### src/rtl/round_robin_grant_pkg.sv
// Shared helpers for the round-robin grant arbiter and its priority picker.
package round_robin_grant_pkg;

    function automatic int wrapNext(input int idx, input int count);
        return (idx + 1 >= count) ? 0 : idx + 1;
    endfunction

endpackage

### src/rtl/round_robin_grant_priority_one_hot.sv
// Combinational rotating-priority picker: first set request at or after ptr_i, wrapping.
module priority_one_hot
    import round_robin_grant_pkg::*;
#(
    parameter int REQ_COUNT   = 4,
    parameter int INDEX_WIDTH = $clog2(REQ_COUNT)
) (
    input  logic [REQ_COUNT-1:0]   req_i,
    input  logic [INDEX_WIDTH-1:0] ptr_i,
    output logic [REQ_COUNT-1:0]   grant_o,
    output logic [INDEX_WIDTH-1:0] index_o
);

    logic [REQ_COUNT-1:0] mask;
    logic [REQ_COUNT-1:0] masked;
    logic [REQ_COUNT-1:0] source;
    logic [REQ_COUNT-1:0] pick;

    // Requests below the pointer only win when nothing at or above it is pending.
    always_comb begin
        mask = '0;
        for (int i = 0; i < REQ_COUNT; i++) begin
            mask[i] = (i >= int'(ptr_i));
        end
        masked  = req_i & mask;
        source  = (|masked) ? masked : req_i;
        pick    = source & (~source + REQ_COUNT'(1));
        index_o = '0;
        for (int i = 0; i < REQ_COUNT; i++) begin
            if (pick[i]) begin
                index_o = INDEX_WIDTH'(i);
            end
        end
        grant_o = pick;
    end

endmodule

### src/rtl/round_robin_grant.sv
// Registered round-robin arbiter; the grant is held until the owner pulses release.
module round_robin_grant
    import round_robin_grant_pkg::*;
#(
    parameter int REQ_COUNT   = 4,
    parameter int INDEX_WIDTH = $clog2(REQ_COUNT)
) (
    input  logic                   clk_i,
    input  logic                   rst_n_i,
    input  logic [REQ_COUNT-1:0]   requests_i,
    input  logic                   release_i,
    output logic [REQ_COUNT-1:0]   grant_o,
    output logic                   grantValid_o,
    output logic [INDEX_WIDTH-1:0] grantIndex_o
);

    typedef enum logic {
        IDLE  = 1'b0,
        OWNED = 1'b1
    } state_e;

    state_e                 state_q, state_d;
    logic [REQ_COUNT-1:0]   grant_q, grant_d;
    logic                   grantValid_q, grantValid_d;
    logic [INDEX_WIDTH-1:0] grantIdx_q, grantIdx_d;
    logic [INDEX_WIDTH-1:0] ptr_q, ptr_d;
    logic [INDEX_WIDTH-1:0] searchPtr;
    logic [REQ_COUNT-1:0]   arbGrant;
    logic [INDEX_WIDTH-1:0] arbIdx;
    logic                   anyReq;
    logic                   handOff;

    assign anyReq  = |requests_i;
    assign handOff = (state_q == OWNED) && release_i;

    // On hand-off the outgoing owner drops to lowest priority before the same-cycle search.
    assign searchPtr = handOff ? INDEX_WIDTH'(wrapNext(int'(grantIdx_q), REQ_COUNT)) : ptr_q;

    priority_one_hot #(
        .REQ_COUNT   (REQ_COUNT),
        .INDEX_WIDTH (INDEX_WIDTH)
    ) u_pick (
        .req_i   (requests_i),
        .ptr_i   (searchPtr),
        .grant_o (arbGrant),
        .index_o (arbIdx)
    );

    always_ff @(posedge clk_i or negedge rst_n_i) begin
        if (!rst_n_i) begin
            state_q      <= IDLE;
            grant_q      <= '0;
            grantValid_q <= 1'b0;
            grantIdx_q   <= '0;
            ptr_q        <= '0;
        end else begin
            state_q      <= state_d;
            grant_q      <= grant_d;
            grantValid_q <= grantValid_d;
            grantIdx_q   <= grantIdx_d;
            ptr_q        <= ptr_d;
        end
    end

    always_comb begin
        state_d = state_q;
        unique case (state_q)
            IDLE:    if (anyReq) state_d = OWNED;
            OWNED:   if (release_i && !anyReq) state_d = IDLE;
            default: state_d = IDLE;
        endcase
    end

    // With no requests the picker yields zero grant and index, which doubles as the idle value.
    always_comb begin
        grant_d      = grant_q;
        grantValid_d = grantValid_q;
        grantIdx_d   = grantIdx_q;
        ptr_d        = ptr_q;
        if ((state_q == IDLE) || handOff) begin
            grant_d      = arbGrant;
            grantValid_d = anyReq;
            grantIdx_d   = arbIdx;
        end
        if (handOff) begin
            ptr_d = searchPtr;
        end
    end

    assign grant_o      = grant_q;
    assign grantValid_o = grantValid_q;
    assign grantIndex_o = grantIdx_q;

endmodule
### config.mk
export PLATFORM = ihp-sg13g2
export DESIGN_NAME = round_robin_grant
export DESIGN_NICKNAME = d
export VERILOG_FILES = /design/src/rtl/round_robin_grant_pkg.sv /design/src/rtl/round_robin_grant_priority_one_hot.sv /design/src/rtl/round_robin_grant.sv
export SDC_FILE = /design/constraint.sdc
export NUM_CORES = 1
export LEC_CHECK = 0
export ABC_AREA = 1
export BUFFER_PORTS_ARGS = -buffer_cell sg13g2_buf_2
export CAP_MARGIN = 30
export CELL_PAD_IN_SITES_DETAIL_PLACEMENT = 1
export CELL_PAD_IN_SITES_GLOBAL_PLACEMENT = 2
export CORE_AREA = 25 25 88 91
export CTS_CLUSTER_DIAMETER = 150
export DETAILED_ROUTE_END_ITERATION = 12
export DIE_AREA = 0 0 113 116
export HOLD_SLACK_MARGIN = 0.15
export PLACE_DENSITY = 0.67
export SYNTH_ARGS = -nofsm -noshare
export SYNTH_HDL_FRONTEND = slang
export SYNTH_HIERARCHICAL = 1
export SYNTH_SLANG_ARGS = --single-unit
### constraint.sdc
create_clock -name clk_i -period 3 [get_ports clk_i]
set_input_delay 0 -clock clk_i [delete_from_list [all_inputs] [get_ports clk_i]]
set_output_delay 0 -clock clk_i [all_outputs]
set_load 0.1 [all_outputs]
==> impl_metrics.yaml, run 1 <==
status:
  status: "completed"
drt:
  drt_wl_total_um: 1950
  drtIter0Drc: 19
  ant_nets: 0
  wl_per_cell_um: 20.3
  vias: 494
  first_pass_iters: 4
  drt-vias-per-instance: 5.15
  drc: 0
final_layout:
  final_common_cell: "nand2_1"
  mostFrequentLayoutCells: "nand2_1, buf_2, dfrbpq_1"
  antennaDiodeCount: 0
  layout.nets: 105
  final_core_util_pct: 31.7
  fin_area_um2: 1270
  drive_gt1_share_pct: 25.0
  area_growth_pct: 26.6
cts:
  clk_pin_slew_ns: 0.06
  clk_path_buf_depth: 2
  htreeDepth: 1
  cts_tree: "built"
  postCtsSetupBuffers: 0
  cts_resized: 0
  cts_sinks: 10
  hold_buffers: 8
  cts_made_buffers: 3
  cts_root_buffer: "buf_2"
  clk_latency_ns: 0.16
timing:
  rsz0062_at_grt: "false"
  tightest_slew_ns: 0.223
  fin_crit_ns: 1.38
  setup_viol: 0
  fin_ws_ns: 1.62
  fin_crit_sh_pct: 46.2
  drv_fanout: 0
  slew_headroom_pct: 91.1
  fmaxAchievable_ghz: 0.722
  finalHoldViolCount: 0
  tns_ns: 0
  maxSlewViolCount: 0
  skew_ns: 0.00297
pwr:
  power.leakage_nw: 166
  p_comb_share_pct: 36.7
  irDropWorstVdd_v: 0.00120
  internal_power_uw: 274
  p_switching_uw: 151
  powerDensity_nw_per_um2: 335
  swShare_pct: 35.4
  clkPwrFrac_pct: 11.1
  seqPwrFrac_pct: 52.2
run:
  maxCapViolCount: 0
yosys:
  ys_types: 14
  ys_seq_area_share_pct: 48.8
  syn-num-nets: 78
  ys_warn_count: 4
  syn_inst: 71
  yosys.area_share.xor_xnor_pct: 1.45
  ys_seq_elements: 10
  synthSimpleGateAreaFrac_pct: 31.1
  synthMuxAreaShare_pct: 0
  synth_comb_area_leader: "simple AND/OR/NAND/NOR gates"
  synthesis.area_um2: 1000
  synth_compound_area_share_pct: 10.8
  avgSynthCellArea_um2: 14.1
floorplan:
  io_pins: 14
  die_w_um: 113
  core_um2: 4010
  num_rows: 17
  start_util_pct: 25.0
  die_area_um2: 13100
  fp.dieH_um: 116
  tap_cells: 0
global_routing:
  track_usage_pct: 2.32
  overflow: 0
  antenna_found_initial: 0
  grt_pass1_vias: 550
  grt_max_degree: 9
  grt_first_pass_wirelength_um: 3280
placement:
  io_buffers: 13
  gp_congestion: 0.472
  dp_hpwl_um: 1610
  post-place-ws_ns: 1.65
  dpl-instance-area_um2: 1110
critical_path:
  cp.arrival_ns: 1.41
  timing.critical_path.required_ns: 3.03
  start_kind: "input port"
  critPathKind: "in2reg"
  end_kind: "register"
  crit_path_max_fanout: 5
min_path:
  hp-class: "in2reg"
Yosys cell counts (all sizes together):
library cell	number	area share [%]
nand2	26	21
dfrbpq	10	49
inv	9	5.4
o21ai	8	7.2
nor2	6	4.7
a21oi	4	3.6
nand3	4	3.6
buf	1	2.4
nand2b	1	0.90
nor2b	1	0.90
xor2	1	1.4
power groups by stage:
stage | clock network [mW] | registers, mW | logic [mW]
final | 0.0473 | 0.222 | 0.156
after global routing | 0.0549 | 0.224 | 0.171
after CTS | 0.0482 | 0.222 | 0.159
after detailed placement | 0 | 0.225 | 0.152
after global placement | 0 | 0.225 | 0.151
after floorplan | 0 | 0.289 | 0.0543
sequential cells by signal, indices dropped and copies added (netlist names):
name,count
state_q,1
ptr_q,2
grantValid_o,1
grantIndex_o,2
grant_o,4
final timing paths:
kind                       slack (ns)                   start  depth (start not counted)                     endpoint
max reg2reg                      1.66       state_q$_DFF_PN0_                         10  grantIndex_o[1]$_DFFE_PN0P_
max                              1.62               release_i                         12  grantIndex_o[1]$_DFFE_PN0P_
min in group asynchronous        0.37                 rst_n_i                          2  grantIndex_o[1]$_DFFE_PN0P_
min reg2reg                      0.30  grant_o[3]$_DFFE_PN0P_                          2       grant_o[3]$_DFFE_PN0P_
max in group asynchronous        2.34                 rst_n_i                          3       grant_o[2]$_DFFE_PN0P_
min                              0.21           requests_i[0]                          5       grant_o[0]$_DFFE_PN0P_
stage by stage:
step                power (mW)  instances  hold WS, ns
floorplan                0.344         71       0.0970
global placement         0.376         85        0.175
detailed placement       0.378         85        0.179
CTS                      0.430         96        0.206
global route             0.449         96        0.241
finish                   0.425         96        0.208
cell type report:
class / count / area [µm²]
timing repair buffer: 23 / 263
fill: 311 / 2740
multi-input combinational: 51 / 435
clock buffer: 3 / 27.2
inverter: 9 / 54.4
sequential: 10 / 490
critical path, stage by stage:
cell           delay (ns)
dlygate4sd3_1        0.34
buf_2                0.09
nand2_1              0.13
o21ai_1              0.23
nand2_2              0.11
a21oi_1              0.11
nand2_1              0.07
nand2b_1             0.05
nand2_1              0.08
a21oi_1              0.09
nand2_1              0.07
o21ai_1              0.05
routing by layer:
metal / vias up / wire, µm / GRT usage [%]
Metal3: 2 / 796 / 3.36
Metal1: 280 / - / -
Metal5: - / 0 / 0
Metal4: 0 / 7 / 0
Metal2: 212 / 1140 / 6.19
logic make-up (layout without fill, tap and decap cells):
family                 after synthesis  count (layout)
AND/OR/NAND/NOR                     38              38
flip-flops                          10              10
AO/OA/AOI/OAI                       12              12
XOR/XNOR                             1               1
buffers and inverters               10              35
(Power assumes the default switching activity.)
==> run 2: changes to the inputs <==
--- a/config.mk
+++ b/config.mk
@@ -5,7 +5,7 @@
 export SDC_FILE = /design/constraint.sdc
 export NUM_CORES = 1
 export LEC_CHECK = 0
-export ABC_AREA = 1
+export ABC_AREA = 0
 export BUFFER_PORTS_ARGS = -buffer_cell sg13g2_buf_2
 export CAP_MARGIN = 30
 export CELL_PAD_IN_SITES_DETAIL_PLACEMENT = 1
@@ -15,7 +15,7 @@
 export DETAILED_ROUTE_END_ITERATION = 12
 export DIE_AREA = 0 0 113 116
 export HOLD_SLACK_MARGIN = 0.15
-export PLACE_DENSITY = 0.67
+export PLACE_DENSITY = 0.66
 export SYNTH_ARGS = -nofsm -noshare
 export SYNTH_HDL_FRONTEND = slang
 export SYNTH_HIERARCHICAL = 1
==> constraint.sdc (replaced) <==
create_clock -name clk_i -period 1.4 [get_ports clk_i]
set_input_delay 0 -clock clk_i [delete_from_list [all_inputs] [get_ports clk_i]]
set_output_delay 0 -clock clk_i [all_outputs]
set_load 0.1 [all_outputs]
==> impl_metrics.yaml, run 2 <==
pwr:
  powerDensity_nw_per_um2: 1060
  clkPwrFrac_pct: 7.7
  seqPwrFrac_pct: 43.6
  p_switching_uw: 531
  internal_power_uw: 763
  power.leakage_nw: 173
  irDropWorstVdd_v: 0.00276
  swShare_pct: 41.0
  p_comb_share_pct: 48.7
cts:
  cts_tree: "built"
  postCtsSetupBuffers: 0
  clk_pin_slew_ns: 0.06
  cts_root_buffer: "buf_2"
  hold_buffers: 2
  cts_resized: 0
  clk_path_buf_depth: 2
  cts_made_buffers: 3
  clk_latency_ns: 0.16
  htreeDepth: 1
  cts_sinks: 10
floorplan:
  fp.dieH_um: 116
  io_pins: 14
  core_um2: 4010
  tap_cells: 0
  die_w_um: 113
  num_rows: 17
  start_util_pct: 26.7
  die_area_um2: 13100
timing:
  drv_fanout: 0
  rsz0062_at_grt: "false"
  fin_crit_ns: 1.19
  tns_ns: 0
  slew_headroom_pct: 90.7
  tightest_slew_ns: 0.234
  finalHoldViolCount: 0
  fmaxAchievable_ghz: 0.843
  maxSlewViolCount: 0
  setup_viol: 0
  fin_crit_sh_pct: 84.7
  fin_ws_ns: 0.214
  skew_ns: 0.000629
drt:
  drt-vias-per-instance: 6.09
  wl_metal4_um: 10
  vias: 469
  first_pass_iters: 3
  metal2_length_um: 1120
  wl_metal3_um: 889
  drtIter0Drc: 16
  highest_layer: "Metal4"
  drc: 0
  wl_per_cell_um: 26.2
  ant_nets: 0
  drt_wl_total_um: 2020
final_layout:
  area_growth_pct: 13.6
  final_common_cell: "buf_2"
  layout.nets: 86
  largest_reg_flops: 4
  antennaDiodeCount: 0
  nFillCells: 294
  mostFrequentLayoutCells: "buf_2, mux2_1, dfrbpq_1, inv_1"
  drive_gt1_share_pct: 22.1
yosys:
  ys_warn_count: 4
  ys_seq_area_share_pct: 45.8
  synth_ff_type: "dfrbpq_1"
  synth_top_area_share_pct: 45.8
  yosys.area.top_type: "dfrbpq_1"
  synthTopCellsByCount: "mux2_1, dfrbpq_1, inv_1, a21oi_1, nor2_1"
  avgSynthCellArea_um2: 18.1
  syn_inst: 59
  syn-num-nets: 66
  synth.top_cells.by_area: "dfrbpq_1, mux2_1, a221oi_1"
  synth_most_common_cell: "mux2_1"
  synthesis.area_um2: 1070
  ys_seq_elements: 10
  ys_types: 16
critical_path:
  timing.critical_path.required_ns: 1.45
  r2r_slack_ns: 0.21
  start_kind: "register"
  crit_path_max_fanout: 7
  r2r-end: "grant_o[0]$_DFFE_PN0P_"
  r2r_cells: 7
  critPathKind: "reg2reg"
  end_kind: "register"
  reg2reg_from: "state_q$_DFF_PN0_"
  cp.arrival_ns: 1.24
min_path:
  whs_path_depth: 3
  holdPathEnd: "state_q$_DFF_PN0_"
  hold_path_startpoint: "release_i"
  hp-class: "in2reg"
placement:
  gp_congestion: 0.487
  post-place-ws_ns: 0.234
  io_buffers: 13
  dp_hpwl_um: 1660
global_routing:
  track_usage_pct: 2.25
  overflow: 0
  grt_first_pass_wirelength_um: 3250
  grt_max_degree: 9
  antenna_found_initial: 0
  grt_pass1_vias: 524
run:
  maxCapViolCount: 0
status:
  status: "completed"
-- run 2: critical path, cell delays in order, from the launching register on --
cell      delay (ns)
dfrbpq_1        0.20
nand2_1         0.15
mux2_1          0.23
buf_1           0.17
nor2_1          0.07
a221oi_1        0.09
nor2_1          0.06
mux2_1          0.11
-- run 2: per-layer routing --
metal,vias up,track usage (%)
Metal1,254,-
Metal3,4,3.33
Metal4,0,0
Metal5,-,0
Metal2,211,5.94
-- run 2: logic make-up after synthesis --
kind of cell           after synthesis  synth area share, %
AO/OA/AOI/OAI                       14                 14.2
XOR/XNOR                             1                 1.36
buffers and inverters                8                 7.46
flip-flops                          10                 45.8
multiplexers                        11                 18.6
AND/OR/NAND/NOR                     15                 12.5
-- run 2: area by class of cell --
cell class	instances	area, µm²	area share (%)
sequential	10	490	40.3
timing repair buffer	17	165	13.6
clock buffer	3	27.2	2.24
multi-input combinational	41	501	41.2
inverter	6	32.7	2.69
-- run 2: worst max path at each step --
stage                                     start                          end  slack (ns)  depth (start not counted)
floorplan           grantIndex_o[0]$_DFFE_PN0P_       grant_o[2]$_DFFE_PN0P_        0.03                          7
global placement              state_q$_DFF_PN0_  grantIndex_o[0]$_DFFE_PN0P_        0.24                          6
detailed placement            state_q$_DFF_PN0_       grant_o[0]$_DFFE_PN0P_        0.23                          7
CTS                           state_q$_DFF_PN0_       grant_o[1]$_DFFE_PN0P_        0.21                          5
global route                  state_q$_DFF_PN0_       grant_o[0]$_DFFE_PN0P_        0.10                          7
finish                        state_q$_DFF_PN0_       grant_o[0]$_DFFE_PN0P_        0.21                          7
-- run 2: power by group through the flow --
stage	Clock (mW)	Combinational, mW	Sequential, mW
finish	0.0992	0.631	0.564
CTS	0.101	0.636	0.568
global route	0.112	0.678	0.576
floorplan	0	0.286	0.826
global placement	0	0.633	0.573
detailed placement	0	0.633	0.573
-- run 2: stage by stage --
step                hold WS, ns  instance area, µm²  power [mW]  utilization (%)  std cells
global placement          0.179                1160        1.21             28.8         72
detailed placement        0.181                1160        1.21             28.8         72
CTS                       0.152                1220        1.31             30.3         77
floorplan                0.0970                1070        1.11                -         59
finish                    0.149                1220        1.29             30.3         77
global route              0.165                1220        1.37             30.3         77
==> run 3: changes to the inputs <==
==> constraint.sdc (replaced) <==
create_clock -name clk_i -period 1.15 [get_ports clk_i]
set_input_delay 0 -clock clk_i [delete_from_list [all_inputs] [get_ports clk_i]]
set_output_delay 0 -clock clk_i [all_outputs]
set_load 0.1 [all_outputs]
==> impl_metrics.yaml, run 3 (synthesis results as in run 2) <==
timing:
  fin_crit_ns: 1.07
  drv_fanout: 0
  setup_viol: 0
  slew_headroom_pct: 91.2
  finalHoldViolCount: 0
  maxSlewViolCount: 0
  rsz0062_at_grt: "false"
  tns_ns: 0
  tightest_slew_ns: 0.221
  fmaxAchievable_ghz: 0.937
  skew_ns: 0.000580
  fin_crit_sh_pct: 92.8
drt:
  vias: 485
  ant_nets: 0
  wl_per_cell_um: 26.6
  drc: 0
  drtIter0Drc: 21
  drt-vias-per-instance: 5.99
  drt_wl_total_um: 2160
  first_pass_iters: 4
critical_path:
  timing.critical_path.required_ns: 1.20
  cp_top_family: "multiplexers"
  cpMaxStageDelayCell: "dfrbpq_2"
  cp.arrival_ns: 1.12
  start_kind: "register"
  path_cells: "xor2_1, mux2_2, buf_2, a221oi_1, nor2_1, mux2_1"
  crit_path_max_fanout: 8
  end_kind: "register"
  worstSetupPathDepth: 6
  cpPeakStageDelay_ns: 0.21
  r2r_cells: 6
  critPathKind: "reg2reg"
  crit_buf_inv: 1
global_routing:
  antenna_found_initial: 0
  grt_pass1_vias: 513
  grt_first_pass_wirelength_um: 3410
  metal2_usage_pct: 5.49
  overflow: 0
  track_usage_pct: 2.37
  grt_busiest_layer: "Metal2"
  grtUsagemetal4_pct: 0
  grt_use_metal3_pct: 4.12
  grt_max_degree: 9
pwr:
  power.leakage_nw: 169
  p_switching_uw: 662
  seqPwrFrac_pct: 42.3
  irDropWorstVdd_v: 0.00934
  clkPwrFrac_pct: 8.4
  internal_power_uw: 976
  swShare_pct: 40.4
  powerDensity_nw_per_um2: 1280
  p_comb_share_pct: 49.3
placement:
  dp.cells: 74
  dp_hpwl_um: 1750
  gp_congestion: 0.503
  io_buffers: 13
cts:
  clk_latency_ns: 0.16
  cts_root_buffer: "buf_2"
  clk_pin_slew_ns: 0.06
  cts_tree: "built"
  cts_made_buffers: 3
  postCtsSetupBuffers: 0
  htreeDepth: 1
  cts_sinks: 10
  clk_path_buf_depth: 2
run:
  maxCapViolCount: 0
final_layout:
  final_core_util_pct: 31.8
  final_common_cell: "buf_2"
  largest_reg_flops: 4
  antennaDiodeCount: 0
  area_growth_pct: 19.2
  layout.nets: 89
  drive_gt1_share_pct: 30.9
  finalNonFillerCells: 81
  mostFrequentLayoutCells: "buf_2, mux2_1, dfrbpq_1, inv_1, a21oi_1"
floorplan:
  die_w_um: 113
  start_util_pct: 26.7
  num_rows: 17
  io_pins: 14
  tap_cells: 0
  core_um2: 4010
  die_area_um2: 13100
  fp.dieH_um: 116
min_path:
  whs_path_depth: 4
  hp-class: "in2reg"
status:
  status: "completed"
## run 3: changes by cell type in the layout (fill, tap and decap cells not counted), sizes merged
cell	change
dlygate4sd3	+1
buf	+3
## run 3: metrics by stage
step | hold WS, ns | instance area, µm² | power [mW] | worst slack [ns]
2_1_floorplan | 0.0970 | 1080 | 1.36 | -0.0169
3_3_place_gp | 0.186 | 1180 | 1.48 | 0.0168
3_5_place_dp | 0.184 | 1180 | 1.49 | 0.0343
4_1_cts | 0.162 | 1260 | 1.63 | 0.00654
5_1_grt | 0.185 | 1280 | 1.73 | 0.00266
6_report | 0.174 | 1280 | 1.64 | 0.0823
## run 3: metal layers
metal   vias to the layer above  wire length (µm)
Metal5                        -                 0
Metal4                        0                 6
Metal3                        2              1070
Metal2                      224              1080
Metal1                      259                 -
## run 3: worst min-delay path, stage by stage
cell and delay, ns:
buf_2 0.09, inv_1 0.05, nor2_1 0.05, mux2_1 0.11
## run 3: final timing paths
kind | start | end | slack (ns)
max in group asynchronous | rst_n_i | grant_o[3]$_DFFE_PN0P_ | 0.49
hold reg to reg | grant_o[3]$_DFFE_PN0P_ | grant_o[3]$_DFFE_PN0P_ | 0.32
hold / removal | requests_i[2] | grant_o[2]$_DFFE_PN0P_ | 0.17
setup / recovery | grantIndex_o[1]$_DFFE_PN0P_ | grant_o[2]$_DFFE_PN0P_ | 0.08
min in group asynchronous | rst_n_i | grantIndex_o[0]$_DFFE_PN0P_ | 0.37
setup reg to reg | grantIndex_o[1]$_DFFE_PN0P_ | grant_o[2]$_DFFE_PN0P_ | 0.08
## run 3: final cells by class
cell class | count | area, µm²
fill | 301 | 2730
multi-input combinational | 41 | 517
sequential | 10 | 494
timing repair buffer | 20 | 198
clock buffer | 4 | 34.5
inverter | 6 | 32.7
## run 3: timing repair
item	CTS	global route
endpoints found under the hold margin	4	0
endpoints found under the setup margin	0	6
resized for setup	0	5
hold buffers	3	0
## run 3: power by group through the flow
stage | Combinational (mW) | Clock, mW | Sequential [mW]
floorplan | 0.350 | 0 | 1.01
global placement | 0.780 | 0 | 0.704
detailed placement | 0.787 | 0 | 0.703
CTS | 0.794 | 0.142 | 0.696
global route | 0.864 | 0.159 | 0.708
finish | 0.808 | 0.138 | 0.693
